--- config.mk ---
export PLATFORM = asap7
export DESIGN_NAME = rcs_word_arbiter
export DESIGN_NICKNAME = d
export VERILOG_FILES = /design/src/rtl/rcs_word_arbiter.sv
export SDC_FILE = /design/constraint.sdc
export NUM_CORES = 1
export LEC_CHECK = 0
export ABC_AREA = 1
export BUFFER_PORTS_ARGS = -buffer_cell BUFx2_ASAP7_75t_R
export CAP_MARGIN = 20
export CORE_MARGIN = 3
export CORE_UTILIZATION = 48
export CORNER = TC
export CTS_CLUSTER_DIAMETER = 30
export DETAILED_ROUTE_END_ITERATION = 16
export PLACE_DENSITY = 0.87
export SLEW_MARGIN = 20
export SYNTH_ARGS = -nofsm -noshare
export SYNTH_HDL_FRONTEND = slang
export SYNTH_SLANG_ARGS = --single-unit
--- constraint.sdc ---
# times in ps, capacitances in fF
create_clock -name user_clk -period 330 [get_ports user_clk]
set_input_delay 49.5 -clock user_clk [delete_from_list [all_inputs] [get_ports user_clk]]
set_output_delay 49.5 -clock user_clk [all_outputs]
set_load 1 [all_outputs]
--- src/rtl/rcs_word_arbiter.sv ---
// Round-robin arbiter publishing one requester's 28-bit payload + ID into a shared 32-bit register word.
// Latency: req high in IDLE at cycle T -> gnt pulse and new user_data_out at T+1; word held HOLD_CYCLES+2 cycles.
// Backpressure: requesters hold req/data until their gnt pulse; req is ignored while busy (LOAD/HOLD).
//
// Ports:
//   user_clk, user_rst_n       : clock, asynchronous active-low reset
//   req[N_REQ]                 : per-requester level request
//   req_data[N_REQ*28]         : packed payloads, requester i at [28*i +: 28]
//   gnt[N_REQ]                 : one-hot single-cycle grant (LOAD cycle only)
//   busy                       : high while in LOAD or HOLD
//   user_data_out[32]          : {seq[1:0], id[1:0], payload[27:0]}
// Optional feature: define RCS_ARB_SEQ_EN to carry a wrapping 2-bit sequence number in
// [31:30]; when undefined those bits are constant 2'b00 and no sequence register exists.

module rcs_word_arbiter #(
    parameter int N_REQ       = 4,
    parameter int HOLD_CYCLES = 16
) (
    input  logic                  user_clk,
    input  logic                  user_rst_n,
    input  logic [N_REQ-1:0]      req,
    input  logic [N_REQ*28-1:0]   req_data,
    output logic [N_REQ-1:0]      gnt,
    output logic                  busy,
    output logic [31:0]           user_data_out
);

    typedef enum logic [1:0] {
        IDLE = 2'd0,
        LOAD = 2'd1,
        HOLD = 2'd2
    } state_t;

    state_t             state_q, state_d;
    logic [7:0]         cnt_q, cnt_d;
    logic [1:0]         last_q, last_d;
    logic [N_REQ-1:0]   gnt_d;
    logic [31:0]        word_d;

    logic               win_vld;
    logic [1:0]         win_idx;
    logic [27:0]        win_pay;
    logic [1:0]         seq_cur;

`ifdef RCS_ARB_SEQ_EN
    logic [1:0] seq_q;

    // Sequence advances once per accepted arbitration so a republished
    // identical payload still yields a distinguishable word.
    always_ff @(posedge user_clk or negedge user_rst_n) begin
        if (!user_rst_n) begin
            seq_q <= 2'd0;
        end else if (state_q == IDLE && win_vld) begin
            seq_q <= seq_q + 2'd1;
        end
    end

    assign seq_cur = seq_q;
`else
    assign seq_cur = 2'b00;
`endif

    // Round-robin search: start just above the last winner and wrap.
    always_comb begin
        logic [1:0] cand;
        win_vld = 1'b0;
        win_idx = last_q;
        cand    = 2'd0;
        for (int k = 1; k <= N_REQ; k++) begin
            cand = 2'((int'(last_q) + k) % N_REQ);
            if (!win_vld && req[cand]) begin
                win_vld = 1'b1;
                win_idx = cand;
            end
        end
    end

    // Payload of the selected requester.
    always_comb begin
        win_pay = 28'd0;
        for (int i = 0; i < N_REQ; i++) begin
            if (win_idx == 2'(i)) begin
                win_pay = req_data[28*i +: 28];
            end
        end
    end

    // Next-state and registered-output logic.
    always_comb begin
        state_d = state_q;
        cnt_d   = cnt_q;
        last_d  = last_q;
        gnt_d   = '0;
        word_d  = user_data_out;
        case (state_q)
            IDLE: begin
                if (win_vld) begin
                    state_d        = LOAD;
                    last_d         = win_idx;
                    gnt_d[win_idx] = 1'b1;
                    word_d         = {seq_cur, win_idx, win_pay};
                end
            end
            LOAD: begin
                state_d = HOLD;
                cnt_d   = 8'(HOLD_CYCLES - 1);
            end
            HOLD: begin
                if (cnt_q == 8'd0) begin
                    state_d = IDLE;
                end else begin
                    cnt_d = cnt_q - 8'd1;
                end
            end
            default: begin
                state_d = IDLE;
            end
        endcase
    end

    always_ff @(posedge user_clk or negedge user_rst_n) begin
        if (!user_rst_n) begin
            state_q       <= IDLE;
            cnt_q         <= 8'd0;
            last_q        <= 2'(N_REQ - 1);
            gnt           <= '0;
            user_data_out <= 32'h0;
        end else begin
            state_q       <= state_d;
            cnt_q         <= cnt_d;
            last_q        <= last_d;
            gnt           <= gnt_d;
            user_data_out <= word_d;
        end
    end

    // Derived from the state register so reset clears it asynchronously.
    assign busy = (state_q != IDLE);

endmodule

### Yosys cells after proc, flatten, opt, wreduce, memory -nomap -nowiden

Index checks and enable logic that the tools add are counted.

| storage, ports and cells | value |
|---|---|
| register bits | 46 |
| input bits | 118 |
| word-level logic and storage cells | 68 |
| output and inout bits | 37 |

| cells by class | value |
|---|---|
| $lt $le $gt $ge | 6 |
| eq/ne operators | 8 |
| add/sub/neg operators | 5 |
| reduce and logical (&&, ||, !) cells | 15 |
| muxes and demuxes | 29 |

Operators with widths:

| cell | count |
|---|---|
| $mux W28 | 4 |
| $pmux W8 S2 | 1 |
| $lt A2 B3 Y1 const B | 5 |
| $mux W2 | 6 |
| $mux W1 | 9 |
| $bmux W1 S2 | 4 |
| $logic_not A8 Y1 | 1 |
| $mux W4 | 2 |
| $mux W8 | 1 |
| $sub A8 B1 Y8 const B | 1 |
| $eq A2 B2 Y1 const B | 3 |
| $ne A2 B2 Y1 const B | 3 |
| $pmux W2 S3 | 1 |
| $reduce_and A2 Y1 | 3 |
| $add A2 B1 Y2 const B | 2 |
| $add A2 B2 Y2 const B | 2 |
| $eq A2 B1 Y1 const B | 2 |
| $logic_and A1 B1 Y1 | 4 |
| $logic_not A2 Y1 | 2 |
| $reduce_bool A2 Y1 | 2 |
| $logic_not A1 Y1 | 3 |
| $demux W1 S2 | 1 |
| $ge A2 B1 Y1 const B | 1 |

### Longest topological paths before layout

| logic depth | value |
|---|---|
| depth after elaboration | 19 |
| gate-level depth with buffers | 14 |
| gate-level depth less buffers | 11 |

### Worst setup path after synthesis

OpenSTA, ideal clock, no wires.

| path | value |
|---|---|
| kind | register to register |
| from | reg last_q[0] |
| to | reg user_data_out[24] |
| buffers on the path | 3 |
| library setup time | 24.0 ps |
| clock period less this slack | 334.4 ps |
| cell stages (with the launch flop) | 14 |
| arrival time | 310.4 ps |
| path slack | -4.4 ps |
| data required time | 306.0 ps |
| path through | DFFASRHQNx1 > BUFx6f > NAND2x1 > INVx1 > OAI21x1 > AND2x4 > AOI21x1 > AOI21x1 > BUFx3 > BUFx3 > NAND3x1 > NAND2x1 > NOR2x1 > AOI21x1 |

| on the way | value |
|---|---|
| word-level cells in the longest chain between the ends | 18 |
| elaborated cells between the ends (all ways) | 35 |
| those cells by class | 4 x add/sub; 3 x eq/ne; 20 x mux; 8 x reduce/logical |

RTL lines:

| item | line | RTL |
|---|---|---|
| from (decl) | 36 | `logic [1:0] last_q, last_d;` |
| from (signal assigned) | 125 | `last_q <= 2'(N_REQ - 1);` |
| from (signal assigned) | 131 | `last_q <= last_d;` |
| $add A2 B1 Y2 | 70 | `cand = 2'((int'(last_q) + k) % N_REQ);` |
| $bmux W1 S2 | 71 | `if (!win_vld && req[cand]) begin` |
| $mux W1 (implied by the code) | 71 |  |
| $mux W1 | 71 |  |
| $logic_not A1 Y1 | 71 |  |
| $logic_and A1 B1 Y1 | 71 |  |
| $mux W1 | 71 |  |
| $logic_not A1 Y1 | 71 |  |
| $logic_and A1 B1 Y1 | 71 |  |
| $mux W1 | 71 |  |
| $logic_not A1 Y1 | 71 |  |
| $logic_and A1 B1 Y1 | 71 |  |
| $mux W2 | 71 |  |
| $logic_not A2 Y1 | 82 | `if (win_idx == 2'(i)) begin` |
| $mux W28 (4 in series) | 82 |  |
| to (signal assigned) | 133 | `user_data_out <= word_d;` |
| to (decl) | 25 | `output logic [31:0] user_data_out` |

Several ways; a longest one is shown, not always the timed one. The select of a mux whose other input is x is not followed.
A chain may end at the register's enable or synchronous reset.

### Worst setup path in the final report

| path | value |
|---|---|
| from | reg last_q[0] |
| to | reg user_data_out[25] |

The elaborated chain is that of the path after synthesis.

==> metrics.log <==
INFO  metric outcome = complete, but fails checks
INFO  metric failing_checks = setup timing
INFO  metric design.final.nets = 847
INFO  metric antenna_cells_inserted = 0
INFO  metric critical_path_peak_fanout = 24
INFO  metric post_layout_nonfiller_instances = a little over 800
INFO  metric placeableCoreArea = approximately 120 sq um
INFO  metric die_area = 300 sq um
INFO  metric synth_common_cells = INVx1, NOR2x1, AOI21x1
INFO  metric setup-tns-final = -491 ps
INFO  metric post_synth_instance_area = 61.6 sq um
INFO  metric synth.most_common_cell = INVx1
INFO  metric cts_tree = done
INFO  metric grt_pass1_wl = approximately 2700 um
INFO  metric asyncSetResetFlopFracSynth = 100%
INFO  metric grt_remaining_overflow = 0
INFO  metric worst-slew-pin-transition = 93.8 ps
INFO  metric worst_path_dominant_cell_family = buffers and inverters
INFO  metric cts.htree.levels = 2
INFO  metric io_port_bufs = 152
INFO  metric route.final.wire_length = 1790 um
INFO  metric register_bit_count_reported_by_yosys = 46
INFO  metric final_critical_path_setup_slack = -21.5 ps
INFO  metric synthToLayoutAreaGrowth = 34.8%
INFO  metric track_usage = under 10%
INFO  metric largest_net_degree_at_the_start_of_global_routing = 25
INFO  metric number_of_buffers_created_by_cts = 5
INFO  metric place_inst = just under 800
INFO  metric m4_wl_post_dr = between 200 and 250 um
INFO  metric slowest_delay = between 60 and 70 ps
INFO  metric synthDominantCellAreaShare = 28.3%
INFO  metric die_h = about 17 um
INFO  metric final_period_utilization = 107%
INFO  metric numClockSinks = between 40 and 50
INFO  metric slew_violations = 0
INFO  metric wl_per_cell = approximately 2.2 um
INFO  metric maxSlewHeadroom = between 70 and 80%
INFO  metric route.detailed.drc = 0
INFO  metric critical_path_class = reg -> reg
INFO  metric placementRows = 41
INFO  metric ys_top_cells_by_area = DFFASRHQNx1, NOR3x1, AOI21x1, NOR2x1, NAND3x1
INFO  metric critPathBufInv = 4
INFO  metric yosysUniqueCellTypes = 30
INFO  metric finalHoldViolCount = 0
INFO  metric maxCapViolations = 0
INFO  metric clock_path_buffers = 2
INFO  metric synthCells = between 400 and 500
INFO  metric synth_warnings = 1
INFO  metric drt-m2-wl = 490 um
INFO  metric worstPathArrival = ~390 ps
INFO  metric crit_path_end_kind = flip-flop
INFO  metric wl_m3 = 830 um
INFO  metric drtAntennaViolNets = 0
INFO  metric clk_pin_slew = about 28 ps
INFO  metric drt_pass1_iterations = 3
INFO  metric post-place-ws = -26.4 ps
INFO  metric timing.critical_path.from_type = flip-flop
INFO  metric yosysSeqAreaShare = between 20% and 30%
INFO  metric class_of_the_worst_hold_path = in -> reg
INFO  metric period_minus_slack = 352 ps
INFO  metric final.setup_skew = approximately 3.6 ps
INFO  metric ys_dominant_reg_cell = DFFASRHQNx1
INFO  metric insertion_delay = roughly 58 ps
INFO  metric vias_per_cell = slightly above 6
INFO  metric detailedPlacementHpwl = between 1500 and 2000 um
INFO  metric initial_standard_cell_utilization_of_the_core = 49.3%
INFO  metric setup-violations-final = 32
INFO  metric timing.critical_path.mode_cell = AOI21x1
INFO  metric detailroute.via_count = a little over 5000
INFO  metric synthDominantAreaCellType = DFFASRHQNx1
INFO  metric crit_path_cell_trace = BUFx6f, BUFx6f, BUFx3, OAI21x1, NOR2x1, OAI21x1, AOI21x1, AOI21x1, BUFx10, NAND2x2, OA21x2, AOI21x1
INFO  metric rsz0062_at_grt = true
INFO  metric fillerInstances = between 600 and 700
INFO  metric first_global_vias = around 5200
INFO  metric hold_slack_final = between 10 and 15 ps
INFO  metric cpMaxStageDelayCell = DFFASRHQNx1
INFO  metric post_syn_area_per_cell = ~0.13 sq um
INFO  metric cts-root-buf = BUFx4
INFO  metric globalplace.congestion = ~0.57
INFO  metric layout-drive-gt1-share = between 30 and 40%
INFO  metric timing.critical_path.required = 372 ps
INFO  metric max_freq = between 2 and 3 GHz
INFO  metric design.portCount = 155
INFO  metric dieWidth = roughly 17 um
INFO  metric drt_iter0_drc = between 70 and 80
routing by layer:
| metal | global-route usage [%] | up-vias | share of wire (%) |
|---|---|---|---|
| M3 | 13.9 | 333 | 46 |
| M6 | 0 | 0 | 0 |
| M1 | - | 1969 | - |
| M4 | 3.20 | 146 | 12 |
| M7 | 0 | - | 0 |
| M2 | 11.7 | 2597 | 27 |
| M5 | 5.61 | 0 | 14 |
registers in the layout (all words and copies together) (netlist names):
name           cells
state_q            2
cnt_q              8
gnt                4
last_q             2
user_data_out     30
final cells by class:
type / instances / area, sq um / share of cell area, %
Clock buffer: 6 / 0.583 / 0.702
Clock inverter: 2 / 0.160 / 0.193
Inverter: 96 / 4.24 / 5.11
Multi-Input combinational cell: 312 / 37.1 / 44.6
Sequential cell: 46 / 17.4 / 21.0
Tap cell: 82 / 2.39 / 2.88
Tie cell: 48 / 2.10 / 2.53
Timing Repair Buffer: 220 / 19.1 / 23.0
path summary, 6_finish.rpt:
kind                                       startpoint                             to  slack, ps  depth (start not counted)
worst max-delay path            last_q[0]$_DFFE_PN1P_  user_data_out[25]$_DFFE_PN0P_        -22                         12
worst min-delay path                    req_data[108]  user_data_out[24]$_DFFE_PN0P_         10                          3
worst max register to register  last_q[0]$_DFFE_PN1P_  user_data_out[25]$_DFFE_PN0P_        -22                         12
worst min register to register   cnt_q[6]$_DFFE_PN0P_           cnt_q[6]$_DFFE_PN0P_         55                          1
max in group asynchronous                  user_rst_n   user_data_out[5]$_DFFE_PN0P_        242                          3
min in group asynchronous                  user_rst_n  user_data_out[24]$_DFFE_PN0P_         10                          2
stage by stage:
stage	utilization, %	cell area [sq um]
global route	66.5	83.1
CTS	65.9	82.3
detailed placement	63.9	79.9
finish	66.5	83.1
floorplan	-	64.0
global placement	63.9	79.9
kinds of logic (layout without fill, tap and decap cells):
logic type	count (synthesis)	after routing	share of synthesized area, %
AND/OR/NAND/NOR	215	215	40.5
buffers and inverters	127	324	12.7
AO/OA/AOI/OAI	92	92	17.1
flip-flops	46	46	28.3
XOR/XNOR	5	5	1.30
other	2	48	0.142
cell usage in the layout, fill, tap and decap left out, types with 3 or more instances in the layout:
cell / synthesis / routed
BUFx2: 10 / 155
INVx1: 94 / 93
NOR2x1: 65 / 62
AOI21x1: 53 / 53
DFFASRHQNx1: 46 / 46
TIEHIx1: 1 / 46
NOR3x1: 45 / 45
BUFx3: 9 / 34
NAND3x1: 35 / 33
NAND2x1: 33 / 29
BUFx6f: 3 / 27
AND3x1: 22 / 21
OAI21x1: 15 / 15
OA21x2: 11 / 11
AND2x2: 8 / 8
AO21x1: 7 / 7
NAND2x2: 2 / 6
BUFx4: 0 / 6
NOR2x2: 2 / 5
XOR2x2: 4 / 4
INVx2: 2 / 3
OAI22x1: 3 / 3
tightest hold or removal path: stages:
cell and delay (ps):
BUFx2 16, AOI21x1 11, AOI21x1 10
repair_timing:
item,in CTS,in global routing
setup buffers,4,4
hold buffers,1,0
cloned,0,3
setup endpoints to repair,35,36
pin swaps,2,0
gates resized for setup,21,2
hold endpoints to repair,7,0
Power is not shown: default switching activity piles up to over one toggle a cycle in this logic, so the estimate is an artifact.
